This design was run with a modified .lib file in place of the original IHP SG13G2 PDK's. Gate delays, capacitances and power were changed (see the excerpt below), so these are not the results of the original IHP SG13G2. The PDK's .lef, .gds and wire RC files are unchanged.

<file path="src/rtl/led_scan_controller.sv">
// HUB75 row-scan sequencer: paces AL422 reads against the pixel-pair strobe, then blanks, latches and steps row/PWM.
// Optional SCAN_FRAME_CNT_EN adds a 16-bit frame_cnt output counting PWM wraps.
module led_scan_controller #(
   parameter int COLS         = 64,
   parameter int ROW_BITS     = 4,
   parameter int BLANK_CYCLES = 2,
   parameter int RRST_CYCLES  = 4
) (
   input  logic                in_clk,
   input  logic                in_nrst,
   input  logic                enable,
   input  logic                pwm_cntr_strobe,
   output logic [5:0]          pwm_value,
   output logic [ROW_BITS-1:0] row_addr,
   output logic                led_lat,
   output logic                led_oe_n,
   output logic                al_re_n,
   output logic                al_rrst_n,
   output logic                frame_done
`ifdef SCAN_FRAME_CNT_EN
   ,
   output logic [15:0]         frame_cnt
`endif
);

   localparam int COL_W   = (COLS > 1) ? $clog2(COLS) : 1;
   localparam int TMR_MAX = (BLANK_CYCLES > RRST_CYCLES) ? BLANK_CYCLES : RRST_CYCLES;
   localparam int TMR_W   = (TMR_MAX > 1) ? $clog2(TMR_MAX) : 1;

   localparam logic [COL_W-1:0]    COL_LAST   = COL_W'(COLS - 1);
   localparam logic [TMR_W-1:0]    RRST_LAST  = TMR_W'(RRST_CYCLES - 1);
   localparam logic [TMR_W-1:0]    BLANK_LAST = TMR_W'(BLANK_CYCLES - 1);
   localparam logic [ROW_BITS-1:0] ROW_LAST   = {ROW_BITS{1'b1}};

   typedef enum logic [2:0] {
      S_IDLE    = 3'd0,
      S_RRST    = 3'd1,
      S_SYNC    = 3'd2,
      S_SHIFT   = 3'd3,
      S_BLANK   = 3'd4,
      S_LATCH   = 3'd5,
      S_ADVANCE = 3'd6
   } state_t;

   state_t              r_state,       w_state;
   logic [COL_W-1:0]    r_col_cnt,     w_col_cnt;
   logic [TMR_W-1:0]    r_tmr,         w_tmr;
   logic [ROW_BITS-1:0] r_shift_row,   w_shift_row;
   logic [5:0]          r_pwm_value,   w_pwm_value;
   logic [ROW_BITS-1:0] r_row_addr,    w_row_addr;
   logic                r_led_lat,     w_led_lat;
   logic                r_led_oe_n,    w_led_oe_n;
   logic                r_al_re_n,     w_al_re_n;
   logic                r_al_rrst_n,   w_al_rrst_n;
   logic                r_frame_done,  w_frame_done;

   // State and output registers; every output is taken straight from a flop.
   always_ff @(posedge in_clk or negedge in_nrst) begin
      if (!in_nrst) begin
         r_state      <= S_IDLE;
         r_col_cnt    <= '0;
         r_tmr        <= '0;
         r_shift_row  <= '0;
         r_pwm_value  <= 6'd0;
         r_row_addr   <= '0;
         r_led_lat    <= 1'b0;
         r_led_oe_n   <= 1'b1;
         r_al_re_n    <= 1'b1;
         r_al_rrst_n  <= 1'b1;
         r_frame_done <= 1'b0;
      end else begin
         r_state      <= w_state;
         r_col_cnt    <= w_col_cnt;
         r_tmr        <= w_tmr;
         r_shift_row  <= w_shift_row;
         r_pwm_value  <= w_pwm_value;
         r_row_addr   <= w_row_addr;
         r_led_lat    <= w_led_lat;
         r_led_oe_n   <= w_led_oe_n;
         r_al_re_n    <= w_al_re_n;
         r_al_rrst_n  <= w_al_rrst_n;
         r_frame_done <= w_frame_done;
      end
   end

   // Next-state and next-output logic; outputs change on the edge that enters a state.
   always_comb begin
      w_state      = r_state;
      w_col_cnt    = r_col_cnt;
      w_tmr        = r_tmr;
      w_shift_row  = r_shift_row;
      w_pwm_value  = r_pwm_value;
      w_row_addr   = r_row_addr;
      w_led_lat    = 1'b0;
      w_led_oe_n   = r_led_oe_n;
      w_al_re_n    = r_al_re_n;
      w_al_rrst_n  = r_al_rrst_n;
      w_frame_done = 1'b0;

      case (r_state)
         S_IDLE: begin
            w_led_oe_n = 1'b1;
            w_al_re_n  = 1'b1;
            if (enable) begin
               w_state     = S_RRST;
               w_al_rrst_n = 1'b0;
               w_tmr       = '0;
            end else begin
               w_state = S_IDLE;
            end
         end
         S_RRST: begin
            if (r_tmr == RRST_LAST) begin
               w_state     = S_SYNC;
               w_al_rrst_n = 1'b1;
            end else begin
               w_tmr = r_tmr + TMR_W'(1);
            end
         end
         S_SYNC: begin
            if (!enable) begin
               w_state    = S_IDLE;
               w_led_oe_n = 1'b1;
            end else if (pwm_cntr_strobe) begin
               w_state   = S_SHIFT;
               w_col_cnt = '0;
               w_al_re_n = 1'b0;
            end else begin
               w_state = S_SYNC;
            end
         end
         S_SHIFT: begin
            // Blanking starts on the edge after the last column so the panel never shows a half-shifted row.
            if (pwm_cntr_strobe) begin
               if (r_col_cnt == COL_LAST) begin
                  w_state    = S_BLANK;
                  w_al_re_n  = 1'b1;
                  w_led_oe_n = 1'b1;
                  w_tmr      = '0;
               end else begin
                  w_col_cnt = r_col_cnt + COL_W'(1);
               end
            end else begin
               w_state = S_SHIFT;
            end
         end
         S_BLANK: begin
            if (r_tmr == BLANK_LAST) begin
               w_state    = S_LATCH;
               w_led_lat  = 1'b1;
               w_row_addr = r_shift_row;
            end else begin
               w_tmr = r_tmr + TMR_W'(1);
            end
         end
         S_LATCH: begin
            w_state    = S_ADVANCE;
            w_led_oe_n = 1'b0;
         end
         S_ADVANCE: begin
            w_shift_row = r_shift_row + ROW_BITS'(1);
            if (r_shift_row == ROW_LAST) begin
               w_pwm_value  = r_pwm_value + 6'd1;
               w_frame_done = (r_pwm_value == 6'd63);
               w_state      = S_RRST;
               w_al_rrst_n  = 1'b0;
               w_tmr        = '0;
            end else begin
               w_state = S_SYNC;
            end
         end
         default: begin
            w_state     = S_IDLE;
            w_led_oe_n  = 1'b1;
            w_al_re_n   = 1'b1;
            w_al_rrst_n = 1'b1;
         end
      endcase
   end

   assign pwm_value  = r_pwm_value;
   assign row_addr   = r_row_addr;
   assign led_lat    = r_led_lat;
   assign led_oe_n   = r_led_oe_n;
   assign al_re_n    = r_al_re_n;
   assign al_rrst_n  = r_al_rrst_n;
   assign frame_done = r_frame_done;

`ifdef SCAN_FRAME_CNT_EN
   logic [15:0] r_frame_cnt;

   // Frame counter advances on the same edge that raises frame_done.
   always_ff @(posedge in_clk or negedge in_nrst) begin
      if (!in_nrst) begin
         r_frame_cnt <= 16'd0;
      end else if (w_frame_done) begin
         r_frame_cnt <= r_frame_cnt + 16'd1;
      end else begin
         r_frame_cnt <= r_frame_cnt;
      end
   end

   assign frame_cnt = r_frame_cnt;
`endif

endmodule

</file>
<file path="config.mk">
export PLATFORM = ihp-sg13g2
export DESIGN_NAME = led_scan_controller
export DESIGN_NICKNAME = d
export VERILOG_FILES = /design/src/rtl/led_scan_controller.sv
export SDC_FILE = /design/constraint.sdc
export NUM_CORES = 1
export LEC_CHECK = 0
export ABC_AREA = 1
export BUFFER_PORTS_ARGS = -buffer_cell sg13g2_buf_2
export CAP_MARGIN = 15
export CORE_MARGIN = 20
export CORE_UTILIZATION = 58
export DETAILED_ROUTE_END_ITERATION = 8
export GPL_TIMING_DRIVEN = 0
export LIB_FILES = /design/modified/sg13g2_stdcell_typ_1p20V_25C.lib
export PLACE_DENSITY_LB_ADDON = 0.08
export SETUP_SLACK_MARGIN = 0.4
export SLEW_MARGIN = 40
export SYNTH_ARGS = -nofsm -noshare
export SYNTH_HDL_FRONTEND = slang
export SYNTH_SLANG_ARGS = --single-unit
</file>
<file path="constraint.sdc">
create_clock -name in_clk -period 1.4 [get_ports in_clk]
set_input_delay 0.28 -clock in_clk [delete_from_list [all_inputs] [get_ports in_clk]]
set_output_delay 0.28 -clock in_clk [all_outputs]
set_load 0.02 [all_outputs]
</file>
<file path="ihp-sg13g2_excerpts/config.mk">
# Excerpt of ihp-sg13g2/config.mk
# The design's config.mk overrides what is set with ?=.
export DONT_USE_CELLS += \
sg13g2_lgcp_1 \
sg13g2_sighold \
sg13g2_slgcp_1 \
sg13g2_dfrbp_2
export MIN_ROUTING_LAYER    ?= Metal2
export MAX_ROUTING_LAYER    ?= Metal5
</file>
<file path="ihp-sg13g2_excerpts/tech.lef">
# Excerpt of ihp-sg13g2/lef/sg13g2_tech.lef
LAYER Metal1
  TYPE ROUTING ;
  DIRECTION HORIZONTAL ;
  PITCH 0.42 ;
  WIDTH 0.16 ;
END Metal1
LAYER Metal2
  TYPE ROUTING ;
  DIRECTION VERTICAL ;
  PITCH 0.48 ;
  WIDTH 0.20 ;
END Metal2
LAYER Metal3
  TYPE ROUTING ;
  DIRECTION HORIZONTAL ;
  PITCH 0.42 ;
  WIDTH 0.20 ;
END Metal3
LAYER Metal4
  TYPE ROUTING ;
  DIRECTION VERTICAL ;
  PITCH 0.48 ;
  WIDTH 0.20 ;
END Metal4
LAYER Metal5
  TYPE ROUTING ;
  DIRECTION HORIZONTAL ;
  PITCH 0.42 ;
  WIDTH 0.20 ;
END Metal5
# Excerpt of ihp-sg13g2/lef/sg13g2_stdcell.lef
SITE CoreSite
  CLASS CORE ;
  SIZE 0.48 BY 3.78 ;
END CoreSite
</file>
<file path="ihp-sg13g2_excerpts/setRC.tcl">
# Excerpt of ihp-sg13g2/setRC.tcl
# Resistance in kohm and capacitance in pF, per um of wire. Final timing uses extracted values instead.
set_layer_rc -layer Metal2 -resistance 2.53519E-03 -capacitance 1.69121E-04
set_layer_rc -layer Metal3 -resistance 1.54329E-03 -capacitance 1.82832E-04
set_layer_rc -layer Metal4 -resistance 6.31424E-04 -capacitance 1.66454E-04
set_layer_rc -layer Metal5 -resistance 6.84051E-04 -capacitance 8.57431E-05
set_wire_rc -signal -resistance 2.07259E-03 -capacitance 1.73072E-04
set_wire_rc -clock -resistance 2.48603E-03 -capacitance 1.44812E-04
</file>
<file path="ihp-sg13g2_excerpts/modified/cells.lib">
/* modified .lib: these are not the original PDK's values */
/* An excerpt, not the whole library; the values are the modified ones that the flow read. Cells:
   for some kinds of gate, the type with the most total area after synthesis of run 1. Some cells of
   the worst setup path after layout of run 1 are included. Delay tables are given for some arcs of
   that path, cut to the rows and columns near its slews and loads. Further tables are examples,
   with their first few index points only. Everything else is left out. */
/* /design/modified/sg13g2_stdcell_typ_1p20V_25C.lib (modified) */
library (sg13g2_stdcell_typ_1p20V_25C) {
  delay_model : table_lookup;
  capacitive_load_unit (1,pf);
  leakage_power_unit : "1pW";
  time_unit : "1ns";
  voltage_unit : "1V";
  nom_voltage : 1.2;
  power_lut_template (POWER_7x7ds1) {
    variable_1 : input_transition_time;
    variable_2 : total_output_net_capacitance;
  }
  lu_table_template (TIMING_DELAY_7x7ds1) {
    variable_1 : input_net_transition;
    variable_2 : total_output_net_capacitance;
  }
  power_lut_template (passive_POWER_7x1ds1) {
    variable_1 : input_transition_time;
  }
  cell (sg13g2_a21oi_1) {
    area : 9.072;
    cell_leakage_power : 73.2653;
    pin (Y) {
      direction : "output";
      function : "!((A1*A2)+B1)";
      timing () {
        related_pin : "A1";
        timing_sense : negative_unate;
        timing_type : combinational;
        cell_rise (TIMING_DELAY_7x7ds1) {
          index_1 ("0.0186, 0.0966, 0.174");
          index_2 ("0.001, 0.0234, 0.039");
          values ( \
            "0.073649, 0.280564, 0.421916", \
            "0.114057, 0.331524, 0.473542", \
            "0.136176, 0.37437, 0.518194" \
          );
        }
      }
    }
    pin (A1) {
      direction : "input";
      capacitance : 0.00455102;
    }
    pin (A2) {
      direction : "input";
      capacitance : 0.00460473;
    }
    pin (B1) {
      direction : "input";
      capacitance : 0.00434622;
    }
  }
  cell (sg13g2_and2_1) {
    area : 9.072;
    cell_leakage_power : 92.1987;
    pin (X) {
      direction : "output";
      function : "(A*B)";
      internal_power () {
        related_pin : "B";
        rise_power (POWER_7x7ds1) {
          index_1 ("0.0186, 0.0966, 0.174");
          index_2 ("0.001, 0.0234, 0.039");
          values ( \
            "0.00643649, 0.006768, 0.00676993", \
            "0.00623342, 0.00653018, 0.00660953", \
            "0.00619643, 0.0064438, 0.00647243" \
          );
        }
      }
    }
    pin (A) {
      direction : "input";
      capacitance : 0.00312735;
    }
    pin (B) {
      direction : "input";
      capacitance : 0.00311943;
    }
  }
  cell (sg13g2_and2_2) {
    area : 10.8864;
    pin (X) {
      direction : "output";
      function : "(A*B)";
      timing () {
        related_pin : "A";
        timing_sense : positive_unate;
        timing_type : combinational;
        cell_rise (TIMING_DELAY_7x7ds1) {
          index_1 ("0.0186, 0.0966, 0.174");
          index_2 ("0.001, 0.0468, 0.078");
          values ( \
            "0.0673062, 0.131124, 0.167211", \
            "0.0971224, 0.16163, 0.197717", \
            "0.118463, 0.184532, 0.220709" \
          );
        }
      }
    }
    pin (A) {
      direction : "input";
      capacitance : 0.00312253;
    }
    pin (B) {
      direction : "input";
      capacitance : 0.00314046;
    }
  }
  cell (sg13g2_buf_1) {
    area : 7.2576;
    cell_leakage_power : 63.9839;
    pin (X) {
      direction : "output";
      function : "A";
    }
    pin (A) {
      direction : "input";
      capacitance : 0.0028066;
    }
  }
  cell (sg13g2_buf_2) {
    area : 9.072;
    pin (X) {
      direction : "output";
      function : "A";
      timing () {
        related_pin : "A";
        timing_sense : positive_unate;
        timing_type : combinational;
        cell_fall (TIMING_DELAY_7x7ds1) {
          index_1 ("0.0966, 0.174, 0.3294");
          index_2 ("0.001, 0.0468, 0.078");
          values ( \
            "0.118741, 0.195382, 0.238354", \
            "0.147842, 0.226807, 0.269965", \
            "0.188897, 0.273667, 0.316755" \
          );
        }
      }
    }
    pin (A) {
      direction : "input";
      capacitance : 0.00324788;
    }
  }
  cell (sg13g2_dfrbpq_1) {
    area : 48.9888;
    cell_leakage_power : 336.941;
    pin (Q) {
      direction : "output";
      function : "IQ";
    }
    pin (CLK) {
      direction : "input";
      capacitance : 0.0034898;
      internal_power () {
        rise_power (passive_POWER_7x1ds1) {
          index_1 ("0.0186, 0.0966");
          values ( \
            "0.0104945, 0.0101275" \
          );
        }
      }
    }
    pin (D) {
      direction : "input";
      capacitance : 0.00178872;
    }
    pin (RESET_B) {
      direction : "input";
      capacitance : 0.00640919;
    }
    ff (IQ,IQN) {
      clear : "RESET_B'";
      clocked_on : "CLK";
      next_state : "D";
    }
  }
  cell (sg13g2_dfrbpq_2) {
    area : 50.8032;
    pin (Q) {
      direction : "output";
      function : "IQ";
      timing () {
        related_pin : "CLK";
        timing_sense : non_unate;
        timing_type : rising_edge;
        cell_fall (TIMING_DELAY_7x7ds1) {
          index_1 ("0.0186, 0.0966");
          index_2 ("0.001, 0.0468");
          values ( \
            "0.136773, 0.187919", \
            "0.167586, 0.218673" \
          );
        }
      }
    }
    pin (CLK) {
      direction : "input";
      capacitance : 0.00350162;
    }
    pin (D) {
      direction : "input";
      capacitance : 0.00179333;
    }
    pin (RESET_B) {
      direction : "input";
      capacitance : 0.00646471;
    }
    ff (IQ,IQN) {
      clear : "RESET_B'";
      clocked_on : "CLK";
      next_state : "D";
    }
  }
  cell (sg13g2_inv_1) {
    area : 5.4432;
    cell_leakage_power : 38.432;
    pin (Y) {
      direction : "output";
      function : "!(A)";
      timing () {
        related_pin : "A";
        timing_sense : negative_unate;
        timing_type : combinational;
        cell_rise (TIMING_DELAY_7x7ds1) {
          index_1 ("0.0186, 0.0966");
          index_2 ("0.001, 0.0234");
          values ( \
            "0.01748, 0.0721624", \
            "0.0338584, 0.108272" \
          );
        }
      }
      internal_power () {
        related_pin : "A";
        rise_power (POWER_7x7ds1) {
          index_1 ("0.0186, 0.0966, 0.174");
          index_2 ("0.001, 0.0234, 0.039");
          values ( \
            "0.00119951, 0.0015425, 0.00153778", \
            "0.00119916, 0.00135157, 0.00141213", \
            "0.00134411, 0.00130757, 0.00134415" \
          );
        }
      }
    }
    pin (A) {
      direction : "input";
      capacitance : 0.00324022;
    }
  }
  cell (sg13g2_mux2_1) {
    area : 18.144;
    cell_leakage_power : 140.413;
    pin (X) {
      direction : "output";
      function : "(!S*A0)+(S*A1)";
      timing () {
        related_pin : "A0";
        timing_sense : positive_unate;
        timing_type : combinational;
        cell_rise (TIMING_DELAY_7x7ds1) {
          index_1 ("0.0186, 0.0966");
          index_2 ("0.001, 0.0234, 0.039");
          values ( \
            "0.0785401, 0.148746, 0.192875", \
            "0.113845, 0.184382, 0.228606" \
          );
        }
      }
    }
    pin (A0) {
      direction : "input";
      capacitance : 0.00400399;
    }
    pin (A1) {
      direction : "input";
      capacitance : 0.00415384;
    }
    pin (S) {
      direction : "input";
      capacitance : 0.00727245;
    }
  }
  cell (sg13g2_nand2_1) {
    area : 7.2576;
    cell_leakage_power : 44.6851;
    pin (Y) {
      direction : "output";
      function : "!(A*B)";
    }
    pin (A) {
      direction : "input";
      capacitance : 0.00435775;
    }
    pin (B) {
      direction : "input";
      capacitance : 0.00449696;
    }
  }
  cell (sg13g2_nand2_2) {
    area : 10.8864;
    pin (Y) {
      direction : "output";
      function : "!(A*B)";
      timing () {
        related_pin : "B";
        timing_sense : negative_unate;
        timing_type : combinational;
        cell_rise (TIMING_DELAY_7x7ds1) {
          index_1 ("0.0186, 0.0966, 0.174");
          index_2 ("0.001, 0.0468, 0.078");
          values ( \
            "0.0366729, 0.134584, 0.199338", \
            "0.0726713, 0.198921, 0.265652", \
            "0.0911871, 0.250389, 0.324239" \
          );
        }
      }
    }
    pin (A) {
      direction : "input";
      capacitance : 0.00844335;
    }
    pin (B) {
      direction : "input";
      capacitance : 0.00862683;
    }
  }
  cell (sg13g2_nor2_1) {
    area : 7.2576;
    cell_leakage_power : 62.1926;
    pin (Y) {
      direction : "output";
      function : "!(A+B)";
    }
    pin (A) {
      direction : "input";
      capacitance : 0.00337515;
    }
    pin (B) {
      direction : "input";
      capacitance : 0.00324016;
    }
  }
  cell (sg13g2_nor2_2) {
    area : 10.8864;
    pin (Y) {
      direction : "output";
      function : "!(A+B)";
      timing () {
        related_pin : "A";
        timing_sense : negative_unate;
        timing_type : combinational;
        cell_rise (TIMING_DELAY_7x7ds1) {
          index_1 ("0.0186, 0.0966");
          index_2 ("0.001, 0.0234, 0.039");
          values ( \
            "0.0602737, 0.162491, 0.231887", \
            "0.095974, 0.209454, 0.280068" \
          );
        }
      }
    }
    pin (A) {
      direction : "input";
      capacitance : 0.00644169;
    }
    pin (B) {
      direction : "input";
      capacitance : 0.0062208;
    }
  }
  cell (sg13g2_o21ai_1) {
    area : 9.072;
    cell_leakage_power : 63.32;
    pin (Y) {
      direction : "output";
      function : "!((A1+A2)*B1)";
      timing () {
        related_pin : "A2";
        timing_sense : negative_unate;
        timing_type : combinational;
        cell_fall (TIMING_DELAY_7x7ds1) {
          index_1 ("0.0186, 0.0966, 0.174");
          index_2 ("0.001, 0.0234");
          values ( \
            "0.0393224, 0.133673", \
            "0.0625656, 0.168741", \
            "0.0752713, 0.197652" \
          );
        }
      }
    }
    pin (A1) {
      direction : "input";
      capacitance : 0.00438302;
    }
    pin (A2) {
      direction : "input";
      capacitance : 0.00434278;
    }
    pin (B1) {
      direction : "input";
      capacitance : 0.00417252;
    }
  }
  cell (sg13g2_or2_1) {
    area : 9.072;
    cell_leakage_power : 51.7028;
    pin (X) {
      direction : "output";
      function : "(A+B)";
      timing () {
        related_pin : "A";
        timing_sense : positive_unate;
        timing_type : combinational;
        cell_rise (TIMING_DELAY_7x7ds1) {
          index_1 ("0.0186, 0.0966");
          index_2 ("0.001, 0.0234");
          values ( \
            "0.054112, 0.117447", \
            "0.0897892, 0.153627" \
          );
        }
      }
    }
    pin (A) {
      direction : "input";
      capacitance : 0.003555;
    }
    pin (B) {
      direction : "input";
      capacitance : 0.00330785;
    }
  }
  cell (sg13g2_xnor2_1) {
    area : 14.5152;
    cell_leakage_power : 140.232;
    pin (Y) {
      direction : "output";
      function : "!(A^B)";
      timing () {
        related_pin : "A";
        timing_sense : non_unate;
        timing_type : combinational;
        cell_rise (TIMING_DELAY_7x7ds1) {
          index_1 ("0.0186, 0.0966, 0.174");
          index_2 ("0.001, 0.0234");
          values ( \
            "0.0473246, 0.162181", \
            "0.0712859, 0.190167", \
            "0.0861711, 0.214339" \
          );
        }
      }
    }
    pin (A) {
      direction : "input";
      capacitance : 0.00640884;
    }
    pin (B) {
      direction : "input";
      capacitance : 0.00580067;
    }
  }
}
</file>
Results with the modified .lib:
Word level (Yosys, flattened, before mapping) --
Index checks and enable logic that the tools add are counted. W data, S select, Z words.
Storage, ports and cells: register bits 30, input port bits 4
Cells by class: $add $sub $neg 4, equality and inequality tests 24, muxes and demuxes 36, bitwise logic cells 3, reductions and logical operators 14
Operators by type and width (number):
- $mux W6 | 4
- $ne A2 B2 Y1 const B | 12
- $pmux W3 S7 | 1
- $mux W2 | 8
- $mux W1 | 14
- $add A6 B1 Y6 const B | 2
- $eq A6 B6 Y1 const B | 2
- $mux W3 | 4
- $pmux W6 S2 | 1
- $pmux W2 S5 | 1
- $reduce_and A5 Y1 | 2
- $eq A3 B3 Y1 const B | 3
- $pmux W1 S4 | 2
- $reduce_and A4 Y1 | 2
- $reduce_or A4 Y1 | 2
- $reduce_and A7 Y1 | 1
- $eq A3 B2 Y1 const B | 2
- $reduce_bool A5 Y1 | 1
- $add A4 B1 Y4 const B | 1
- $eq A4 B4 Y1 const B | 1
- $reduce_and A2 Y1 | 2
- $eq A3 B1 Y1 const B | 1
- $logic_not A3 Y1 | 1
- $ne A3 B3 Y1 const B | 1
- other kinds (8) | 10

Longest topological paths before layout --
Gate-level depths: netlist of run 1.
depth in word-level cells 4, gate-level depth with buffers 10, gate-level depth less buffers 10

Least setup slack after synthesis of run 1 --
OpenSTA, ideal clock, no wires.
kind flip-flop to flip-flop, start point register r_state[2], end point register r_col_cnt[0], library setup time 0.095 ns, arrival 1.090 ns, required time 1.305 ns, path slack 0.214 ns, cell stages (with the launch flop) 10, buffers on the path 0, clock period less this slack 1.186 ns, cells stage by stage dfrbpq_1 inv_4 and2_1 and2_2 inv_4 nor2_2 nand2_2 nand2_2 nand2_1 and2_1
Between the ends: longest elaborated chain between the ends 3, elaborated cells on any way between the ends 9, those cells by class eq/ne (6); mux (1); reduce/logical (2)
RTL lines:
- start, declared | RTL line 45 | state_t r_state, w_state;
- start signal, assigned | RTL line 72 | r_state <= w_state;
- $eq A3 B2 Y1 | RTL line 100 | case (r_state)
- $ne A2 B2 Y1 (no line) or $reduce_bool A2 Y1 (tied branches)
- $reduce_and A5 Y1 (no line)
- end signal, assigned | RTL line 73 | r_col_cnt <= w_col_cnt;
- end, declared | RTL line 46 | logic [COL_W-1:0] r_col_cnt, w_col_cnt;
Several ways; a longest one is shown, not always the timed one. A chain may end at the register's enable or synchronous reset.

Worst setup path after layout of run 1 --
start point register r_state[2], end point register r_state[1]
Between the ends: longest elaborated chain between the ends 3, elaborated cells on any way between the ends 12, those cells by class eq/ne (9); mux (1); reduce/logical (2)
RTL lines (RTL line):
- $eq A3 B2 Y1 (tied with other cells) | 100
- $ne A3 B3 Y1 (no line) or $ne A2 B2 Y1 (tied branches)
- $reduce_and A3 Y1 (no line)
Several ways; a longest one is shown, not always the timed one.

Cells and area after synthesis of run 1, for the excerpt's cell types --
Instances and area:
- dfrbpq_1 | number 30, area 1469.7 um^2
- inv_1 | number 42, area 228.6 um^2
- and2_1 | number 22, area 199.6 um^2
- o21ai_1 | number 22, area 199.6 um^2
- nor2_1 | number 20, area 145.2 um^2
- xnor2_1 | number 7, area 101.6 um^2
- nand2_1 | number 10, area 72.6 um^2
- a21oi_1 | number 5, area 45.4 um^2
- or2_1 | number 5, area 45.4 um^2
- mux2_1 | number 2, area 36.3 um^2
- nand2_2 | number 3, area 32.7 um^2
- and2_2 | number 1, area 10.9 um^2
- nor2_2 | number 1, area 10.9 um^2
- buf_1 | number 1, area 7.3 um^2
- types not in the excerpt (9) | number 29, area 341.1 um^2
- all cells | number 200, area 2946.6 um^2

Slew, load and delay along the final worst setup path of run 1 --
Loads are pin plus wire capacitance. Wire resistance can move a delay away from a plain table lookup.
Launch: kind flip-flop to flip-flop, clock arrival at the launching flip-flop 0.2867 ns
Arc by arc:
- dfrbpq_2 | arc CLK -> Q, transitions rise -> fall, input wire delay 0.0000 ns, input transition 0.0483 ns, fanout 5, output load 0.0323 pF, cell delay 0.1832 ns, output arrival 0.4699 ns
- inv_4 | arc A -> Y, transitions fall -> rise, input wire delay 0.0004 ns, input transition 0.0508 ns, fanout 2, output load 0.0105 pF, cell delay 0.0261 ns, output arrival 0.4964 ns
- and2_2 | arc A -> X, transitions rise -> rise, input wire delay 0.0002 ns, input transition 0.0201 ns, fanout 3, output load 0.0162 pF, cell delay 0.0890 ns, output arrival 0.5856 ns
- and2_2 | arc A -> X, transitions rise -> rise, input wire delay 0.0002 ns, input transition 0.0408 ns, fanout 3, output load 0.0254 pF, cell delay 0.1097 ns, output arrival 0.6954 ns
- inv_4 | arc A -> Y, transitions rise -> fall, input wire delay 0.0004 ns, input transition 0.0553 ns, fanout 2, output load 0.0121 pF, cell delay 0.0272 ns, output arrival 0.7230 ns
- nor2_2 | arc A -> Y, transitions fall -> rise, input wire delay 0.0001 ns, input transition 0.0179 ns, fanout 2, output load 0.0131 pF, cell delay 0.1152 ns, output arrival 0.8384 ns
- nand2_2 | arc A -> Y, transitions rise -> fall, input wire delay 0.0001 ns, input transition 0.1109 ns, fanout 4, output load 0.0242 pF, cell delay 0.1703 ns, output arrival 1.0087 ns
- buf_2 | arc A -> X, transitions fall -> fall, input wire delay 0.0001 ns, input transition 0.1408 ns, fanout 1, output load 0.0122 pF, cell delay 0.1543 ns, output arrival 1.1632 ns
- nand2_2 | arc B -> Y, transitions fall -> rise, input wire delay 0.0002 ns, input transition 0.0425 ns, fanout 3, output load 0.0166 pF, cell delay 0.0841 ns, output arrival 1.2474 ns
- o21ai_1 | arc A2 -> Y, transitions rise -> fall, input wire delay 0.0001 ns, input transition 0.0770 ns, fanout 1, output load 0.0056 pF, cell delay 0.0781 ns, output arrival 1.3257 ns
- inv_1 | arc A -> Y, transitions fall -> rise, input wire delay 0.0000 ns, input transition 0.0567 ns, fanout 1, output load 0.0023 pF, cell delay 0.0291 ns, output arrival 1.3548 ns
At the end point: arrival 1.3548 ns, required time 1.5991 ns, path slack 0.2442 ns

Results with the modified .lib:
==> impl_metrics.csv, run 1 <==
group,metric,value,unit
drt,viasPerCell,5.477,
power,power_density,842.6,nW/um^2
run,cap_viol_max_count,0,
worst_setup_path,arrival,1.35,ns
drt,vias,1528,
global_routing,groute.usage.overall,6.268,%
synthesis,synth-seq-area-share,49.88,%
synthesis,netlist_area,2947,sq um
floorplan,core_area,4834,sq um
synthesis,synth_top_area_share,49.88,%
worst_setup_path,reg2reg_to,"r_state[1]",
floorplan,nWellTaps,0,
clocking,cts_tree,"built",
global_routing,antenna_found_initial,0,
place,io_buffers,18,
worst_setup_path,reg2reg_depth,10,
synthesis,synth_seq_cells,30,
floorplan,ios,19,
floorplan,die_area,12380,sq um
synthesis,yosysWarnings,1,
worst_setup_path,cp-start-kind,"flip-flop",
sta,tns,0,ns
clocking,htreeDepth,3,
sta,slew_headroom,86.96,%
worst_setup_path,worst-path-buf-inv,4,
run_status,status,"complete, no violations",
power,vdd_drop_max,0.006574,V
drt,ant_nets,0,
layout,antenna_cells,0,
clocking,ctsHoldBuffers,0,
worst_setup_path,rr_startpoint,"r_state[2]",
worst_setup_path,end_kind,"flip-flop",
sta,drv_fanout,0,
clocking,cts-root-buf,"buf_4",
clocking,clk_latency,0.29,ns
global_routing,grt_pass1_vias,1425,
drt,drt_wl_total,5.762,mm
floorplan,chipHeight,111.3,microns
power,p_leak,0.04681,uW
clocking,clock_path_buffers,2,
clocking,cts.sinks,30,
sta,final-hold-violation-count,0,
global_routing,grt_max_degree,9,
synthesis,synthTopCellsByArea,"dfrbpq_1 (50%), inv_1 (7.8%), and2_1 (6.8%)",
worst_setup_path,critical_path_class,"flip-flop to flip-flop",
worst_setup_path,slowest_delay,0.18,ns
sta,rsz0062_at_grt,"yes",
sta,worst_pin_slew,0.3269,ns
worst_setup_path,crit_chain,"inv_4, and2_2, and2_2, inv_4, nor2_2, nand2_2, buf_2, nand2_2, o21ai_1, inv_1",
floorplan,row_count,18,
worst_setup_path,reg2reg_slack,0.24,ns
layout,design_area,3852,sq um
layout,area_growth,30.73,%
drt,routedWlPerCell,20.65,microns
layout,nets,278,
sta,slew_viol_final,0,
synthesis,syn_inst,200,
drt,first_pass_iters,4,
clocking,clkTransAtPathRegs,0.05,ns
power,p_total,3246,uW
layout,multi_input_area,1292,sq um
worst_setup_path,crit_required,1.60,ns
sta,finalClockSkew,0.005814,ns
floorplan,die_w,111.3,microns
floorplan,start_util,60.96,%
synthesis,syn_nets,204,
sta,fmax,0.8652,GHz
clocking,numCtsBuffers,9,
worst_setup_path,critPathSlowestCell,"dfrbpq_2",
worst_setup_path,critPathTopFamily,"simple AND/OR/NAND/NOR gates",
sta,finalSetupViolations,0,
layout,drive_gt1_share,31.54,%
layout,regArea,1490,sq um
global_routing,overflow,0,
worst_hold_path,min_path_type,"input port to async pin",
sta,period_share,82.55,%
drt,drc_errors,0,
global_routing,grt_pass1_wl,8.280,mm
place,placed_area,3157,sq um
synthesis,ys_types,23,
place,gp_congestion,0.4887,
layout,fillCellCount,188,
place,hpwlAfterDp,3.392,mm
worst_setup_path,crit_path_max_fanout,5,
synthesis,synth_top_area_cell,"dfrbpq_1",
drt,drt_iter0_markers,145,
synthesis,avgSynthCellArea,14.73,sq um
sta,fin_crit,1.156,ns
-- state kept, by name, summed over array words and instances, names as in the netlist --
register,flops
frame_done,1
led_oe_n,1
al_rrst_n,1
led_lat,1
row_addr,4
r_tmr,2
r_state,3
al_re_n,1
pwm_value,6
r_shift_row,4
r_col_cnt,6
-- how the worst max path moves through the flow --
stage	start	depth (start not counted)	end
2_1_floorplan	r_state[2]	9	r_col_cnt[0]
3_3_place_gp	r_state[2]	9	r_col_cnt[0]
3_5_place_dp	r_state[2]	9	r_col_cnt[0]
4_1_cts	r_col_cnt[0]	8	r_state[1]
5_1_grt	r_state[2]	10	r_state[1]
6_report	r_state[2]	10	r_state[1]
-- worst reg2reg max path, stage by stage (launching register included) --
cell and delay (ns):
dfrbpq_2 0.18, inv_4 0.03, and2_2 0.09, and2_2 0.11, inv_4 0.03, nor2_2 0.12, nand2_2 0.17, buf_2 0.15
nand2_2 0.08, o21ai_1 0.08, inv_1 0.03
-- Yosys cell counts --
| library cell | instances |
|---|---|
| a21o_1 | 1 |
| xor2_1 | 3 |
| and2_1 | 22 |
| nor3_1 | 4 |
| and3_1 | 12 |
| and2_2 | 1 |
| nor2_2 | 1 |
| dfrbpq_1 | 30 |
| a21oi_1 | 5 |
| buf_1 | 1 |
| and4_1 | 2 |
| nand2_1 | 10 |
| or2_1 | 5 |
| nor2b_1 | 1 |
| nor2_1 | 20 |
| mux2_1 | 2 |
| inv_4 | 2 |
| nand2_2 | 3 |
| nand3_1 | 2 |
| o21ai_1 | 22 |
| xnor2_1 | 7 |
| nand2b_1 | 2 |
| inv_1 | 42 |
-- routing by layer --
layer   vias up  wire length [microns]  GRT usage [%]
Metal1      796                      -              -
Metal2      655                   3103          17.41
Metal3       77                   2144          8.820
Metal4        0                    515              0
Metal5        -                      0              0
-- power breakdown --
part           internal (uW)  switching, uW
registers               1410            117
clock network            271            249
logic                    452            746
-- logic make-up after synthesis --
group,after synthesis,share of synthesized area (%)
and+or+nand+nor,85,26.48
muxes,2,1.232
AOI/OAI and AO/OA,28,8.744
DFF,30,49.88
buffers and inverters,45,8.744
xor gates and xnor gates,10,4.926
-- area by class of cell --
| type | instances | area share [%] |
|---|---|---|
| Timing Repair Buffer | 63 | 15.40 |
| Buffer | 1 | 0.6123 |
| Multi-Input combinational cell | 125 | 33.54 |
| Inverter | 44 | 6.971 |
| Clock buffer | 16 | 4.805 |
| Sequential cell | 30 | 38.67 |
-- layout by cell type (no fill, tap or decap), types with 4 or more instances in the layout --
master,synthesis,layout
nor2_1,20,12
nand2_2,3,8
nor2_2,1,9
nand2_1,10,5
and2_1,22,20
and3_1,12,10
or2_1,5,5
dfrbpq_1,30,19
buf_1,1,37
o21ai_1,22,22
inv_4,2,4
inv_2,0,4
xnor2_1,7,7
buf_8,0,4
buf_2,0,29
buf_4,0,9
inv_1,42,36
dfrbpq_2,0,11
-- stage by stage --
step | utilization [%] | worst slack, ns | hold WS [ns] | instances
floorplan | - | 0.2220 | 0.2547 | 200
global placement | 64.56 | 0.02372 | 0.2420 | 218
detailed placement | 65.32 | 0.01241 | 0.2450 | 223
CTS | 76.16 | 0.2735 | 0.1626 | 268
global route | 79.69 | 0.2023 | 0.1416 | 279
finish | 79.69 | 0.2442 | 0.1705 | 279
-- timing repair --
action	CTS	global route
hold endpoints to repair	0	0
resized for setup	37	17
pin swaps	20	17
setup buffers	29	11
setup endpoints to repair	22	25
No activity file was read; power rests on OpenSTA's default activity.
==> run 2, diff against run 1 <==
--- a/config.mk
+++ b/config.mk
@@ -9,7 +9,7 @@
 export BUFFER_PORTS_ARGS = -buffer_cell sg13g2_buf_2
 export CAP_MARGIN = 15
 export CORE_MARGIN = 20
-export CORE_UTILIZATION = 58
+export CORE_UTILIZATION = 52
 export DETAILED_ROUTE_END_ITERATION = 8
 export GPL_TIMING_DRIVEN = 0
 export LIB_FILES = /design/modified/sg13g2_stdcell_typ_1p20V_25C.lib
==> constraint.sdc (replaced) <==
create_clock -name in_clk -period 1 [get_ports in_clk]
set_input_delay 0.2 -clock in_clk [delete_from_list [all_inputs] [get_ports in_clk]]
set_output_delay 0.2 -clock in_clk [all_outputs]
set_load 0.02 [all_outputs]
Results with the modified .lib:
==> impl_metrics.csv, run 2 (synthesized netlist as in run 1, its figures left out) <==
group,metric,value,unit
sta,rsz0062_at_grt,"yes",
drt,routedWlPerCell,19.88,microns
drt,first_pass_iters,4,
drt,drt_wl_total,6.144,mm
power,p_comb_share,41.0,%
worst_hold_path,min_path_type,"input port to async pin",
sta,drv_fanout,0,
global_routing,overflow,0,
run_status,status,"finished, violations left",
run_status,violations,"setup timing",
power,pwr-share-seq,44.0,%
sta,fmax,0.8480,GHz
drt,drt_iter0_markers,108,
place,placedCellCount,224,
place,hpwlAfterDp,3.563,mm
worst_setup_path,arrival,1.37,ns
worst_setup_path,cp-start-kind,"flip-flop",
clocking,cts_tree,"built",
layout,nets,308,
clocking,clkTransAtPathRegs,0.06,ns
worst_setup_path,reg2reg_depth,7,
power,netSwitchingFraction,33.68,%
global_routing,grt_max_degree,9,
sta,period_share,117.9,%
worst_setup_path,crit_path_max_fanout,5,
layout,layout_commonest_cell,"buf_1",
clocking,ctsHoldBuffers,0,
sta,setup_slack,-0.1793,ns
worst_setup_path,end_kind,"flip-flop",
place,dp_slack,-0.4117,ns
sta,fin_crit,1.179,ns
sta,finalSetupViolations,18,
floorplan,nWellTaps,0,
drt,drc_errors,0,
global_routing,groute.usage.overall,6.232,%
clocking,clk_latency,0.30,ns
layout,final_cell_mix,"buf_1 (65), inv_1 (31), dfrbpq_2 (23), o21ai_1 (22), buf_8 (20)",
layout,stdcell_count,309,
layout,drive_gt1_share,37.54,%
drt,ant_nets,0,
power,p_int,3269,uW
power,power.switching,1661,uW
layout,area_growth,48.58,%
floorplan,die_area,13290,sq um
clocking,cts-root-buf,"buf_4",
layout,final_util,81.41,%
place,gp_congestion,0.5007,
worst_setup_path,crit_required,1.19,ns
power,power_frac_clock,15.0,%
drt,viasPerCell,5.282,
sta,tns,-1.881,ns
clocking,cts.sinks,30,
power,power_density,1126,nW/um^2
power,p_leak,0.05530,uW
global_routing,antenna_found_initial,0,
global_routing,grt_pass1_vias,1496,
floorplan,chipHeight,115.3,microns
floorplan,start_util,54.79,%
floorplan,core_area,5378,sq um
floorplan,ios,19,
sta,slew_viol_final,0,
layout,antenna_cells,0,
clocking,clock_path_buffers,2,
sta,whs,0.2158,ns
sta,worst_pin_slew,0.2074,ns
sta,final-hold-violation-count,0,
run,cap_viol_max_count,0,
clocking,htreeDepth,3,
clocking,numCtsBuffers,9,
sta,slew_headroom,91.73,%
global_routing,grt_pass1_wl,9.252,mm
floorplan,die_w,115.3,microns
worst_setup_path,critical_path_class,"flip-flop to flip-flop",
place,io_buffers,18,
drt,vias,1632,
sta,finalClockSkew,0.01457,ns
power,vdd_drop_max,0.01526,V
floorplan,row_count,19,
[run 2: cell types whose count changed in the layout (fill, tap and decap cells not counted), moves of 2 or more]
| cell | previous run | this run |
|---|---|---|
| and3_1 | 10 | 8 |
| and3_2 | 2 | 4 |
| buf_1 | 37 | 65 |
| buf_2 | 29 | 13 |
| buf_4 | 9 | 11 |
| buf_8 | 4 | 20 |
| dfrbpq_1 | 19 | 7 |
| dfrbpq_2 | 11 | 23 |
| inv_1 | 36 | 31 |
| inv_2 | 4 | 8 |
| nand2_1 | 5 | 3 |
| nand2_2 | 8 | 10 |
| nor2_1 | 12 | 9 |
| nor2_2 | 9 | 12 |
[run 2: worst max-delay path, stage by stage (launching register included)]
cell      delay, ns
dfrbpq_2       0.18
buf_1          0.12
nor3_1         0.23
inv_1          0.07
o21ai_1        0.18
or2_1          0.16
o21ai_1        0.09
o21ai_1        0.05
[run 2: through the flow]
| stage | power, uW | cell area, sq um |
|---|---|---|
| after CTS | 4746 | 4173 |
| after floorplan | 3137 | 3012 |
| final | 4930 | 4378 |
| after global placement | 3398 | 3175 |
| after detailed placement | 3450 | 3219 |
| after global routing | 5246 | 4378 |
[run 2: final timing paths]
kind,startpoint,slack (ns),end
worst max-delay path,r_state[2],-0.18,r_tmr[1]
worst min-delay path,in_nrst,0.22,r_col_cnt[3]
worst max register to register,r_state[2],-0.18,r_tmr[1]
worst min register to register,r_shift_row[1],0.28,row_addr[1]
max in group asynchronous,in_nrst,0.45,r_shift_row[2]
min in group in_clk,r_shift_row[1],0.28,row_addr[1]
[run 2: power groups by stage]
stage | Sequential, uW | Combinational [uW] | Clock [uW]
6_report | 2170 | 2020 | 741
2_1_floorplan | 2150 | 987 | 0
5_1_grt | 2190 | 2230 | 823
3_5_place_dp | 2150 | 1300 | 0
4_1_cts | 2160 | 1830 | 753
3_3_place_gp | 2140 | 1260 | 0
[run 2: cell type report]
| type | count | area [sq um] |
|---|---|---|
| sequential | 30 | 1511 |
| multi-input combinational | 125 | 1319 |
| timing repair buffer | 93 | 1058 |
| fill | 203 | 999.7 |
| inverter | 44 | 281.2 |
| clock buffer | 16 | 185.1 |
| buffer | 1 | 23.59 |
[run 2: timing repair]
| item | CTS | global route |
|---|---|---|
| setup endpoints to repair | 68 | 45 |
| resized for setup | 68 | 17 |
| setup buffers | 50 | 19 |
| pin swaps | 17 | 19 |
| hold endpoints to repair | 0 | 0 |
[run 2: metal layers]
layer   wire length (microns)  part of all wire, %  track usage, %
Metal3                   2347                   38           8.425
Metal4                    343                  5.6               0
Metal2                   3451                   56           17.77
Metal5                      1                0.016               0
==> run 3, diff against run 2 <==
--- a/config.mk
+++ b/config.mk
@@ -13,7 +13,7 @@
 export DETAILED_ROUTE_END_ITERATION = 8
 export GPL_TIMING_DRIVEN = 0
 export LIB_FILES = /design/modified/sg13g2_stdcell_typ_1p20V_25C.lib
-export PLACE_DENSITY_LB_ADDON = 0.08
+export PLACE_DENSITY_LB_ADDON = 0.2
 export SETUP_SLACK_MARGIN = 0.4
 export SLEW_MARGIN = 40
 export SYNTH_ARGS = -nofsm -noshare
Results with the modified .lib:
==> impl_metrics.csv, run 3 (synthesized netlist as in run 1, its figures left out) <==
group,metric,value,unit
run_status,status,"finished, violations left",
run_status,violations,"setup timing",
clocking,numCtsBuffers,9,
power,p_leak,0.05765,uW
drt,routedWlPerCell,22.58,microns
sta,slew_viol_final,0,
clocking,cts-root-buf,"buf_4",
place,io_buffers,18,
clocking,clkTransAtPathRegs,0.05,ns
floorplan,start_util,54.79,%
drt,ant_nets,0,
power,power_density,1127,nW/um^2
sta,worst_pin_slew,0.2114,ns
global_routing,groute.usage.overall,6.383,%
worst_setup_path,slowest_delay,0.18,ns
layout,layout_commonest_cell,"buf_1",
worst_setup_path,critPathSlowestCell,"dfrbpq_2",
worst_setup_path,cp-start-kind,"flip-flop",
sta,finalSetupViolations,22,
clocking,clk_latency,0.29,ns
sta,tns,-1.773,ns
layout,design_area,4248,sq um
clocking,htreeDepth,3,
drt,drc_errors,0,
global_routing,antenna_found_initial,0,
floorplan,die_area,13290,sq um
floorplan,die_w,115.3,microns
drt,drt_wl_total,6.547,mm
worst_setup_path,crit_path_max_fanout,4,
floorplan,ios,19,
sta,final-hold-violation-count,0,
layout,antenna_cells,0,
sta,setup_slack,-0.1440,ns
drt,first_pass_iters,4,
worst_setup_path,crit_required,1.20,ns
floorplan,chipHeight,115.3,microns
worst_setup_path,crit_chain,"inv_4, and2_2, and2_2, inv_4, nor2_2, nand2_2, buf_2, nand2_2, o21ai_1, inv_1",
place,placed_area,3219,sq um
sta,fin_crit,1.144,ns
sta,finalClockSkew,0.008146,ns
worst_setup_path,arrival,1.34,ns
sta,fmax,0.8741,GHz
layout,drive_gt1_share,41.38,%
clocking,clock_path_buffers,2,
drt,viasPerCell,5.745,
global_routing,grt_max_degree,9,
layout,area_growth,44.15,%
clocking,cts_tree,"built",
place,placedCellCount,224,
worst_setup_path,critical_path_class,"flip-flop to flip-flop",
run,cap_viol_max_count,0,
worst_hold_path,min_path_type,"input port to async pin",
global_routing,grt_pass1_vias,1568,
floorplan,nWellTaps,0,
place,gp_congestion,0.4898,
power,vdd_drop_max,0.01243,V
place,dp_slack,-0.3956,ns
layout,final_cell_mix,"buf_1 (44), inv_1 (30), dfrbpq_2 (23), o21ai_1 (22), buf_8 (20)",
place,hpwlAfterDp,3.680,mm
drt,vias,1666,
global_routing,overflow,0,
sta,period_share,114.4,%
layout,nets,289,
sta,slew_headroom,91.57,%
floorplan,row_count,19,
worst_setup_path,end_kind,"flip-flop",
sta,drv_fanout,0,
sta,whs,0.2057,ns
layout,stdcell_count,290,
floorplan,core_area,5378,sq um
sta,rsz0062_at_grt,"yes",
global_routing,grt_pass1_wl,9.576,mm
drt,drt_iter0_markers,126,
clocking,cts.sinks,30,
## run 3: cell types whose count changed in the layout (fill, tap and decap cells not counted), sizes merged
cell / change
buf: -19
## run 3: critical path: cells and delay by family, from the launching register on
family / cells / cell delay, ns
AOI/OAI and AO/OA: 1 / 0.09
buffers and inverters: 4 / 0.24
and+or+nand+nor: 5 / 0.55
DFF: 1 / 0.18
## run 3: layout make-up
cell class / instances / area (sq um)
flip-flops and latches: 30 / 1511
multi-input cells: 125 / 1325
fillers: 201 / 1130
repair buffers: 74 / 923.5
inverters: 44 / 279.4
clock buffers: 16 / 185.1
plain buffers: 1 / 23.59
## run 3: final timing paths
check	start	end	slack, ns	depth (start not counted)
setup / recovery	r_state[2]	r_state[1]	-0.14	10
hold / removal	in_nrst	r_col_cnt[4]	0.21	2
setup reg to reg	r_state[2]	r_state[1]	-0.14	10
hold reg to reg	r_shift_row[1]	row_addr[1]	0.30	2
max in group asynchronous	in_nrst	pwm_value[2]	0.41	4
min in group in_clk	r_shift_row[1]	row_addr[1]	0.30	2
## run 3: layer usage
layer,vias up,global-route usage [%],wire (microns)
Metal5,-,0,33
Metal3,78,8.530,2364
Metal2,764,18.19,3709
Metal4,3,0.1416,439
Metal1,821,-,-
## run 3: power by group
group | internal (uW) | total [uW] | switching (uW)
clock network | 379 | 732 | 352
registers | 1990 | 2180 | 194
logic | 777 | 1870 | 1100
## run 3: per-stage QoR
stage                     total power (uW)  util (%)
after floorplan                       3137         -
after global placement                3393     59.04
after detailed placement              3474     59.85
after CTS                             4646     75.10
after global routing                  5062     78.98
final                                 4787     78.98
## run 3: what timing repair did
action | 4_1_cts | 5_1_grt
pin swaps | 14 | 14
setup endpoints to repair | 68 | 45
setup buffers | 33 | 17
hold buffers | 0 | 0
resized for setup | 65 | 21
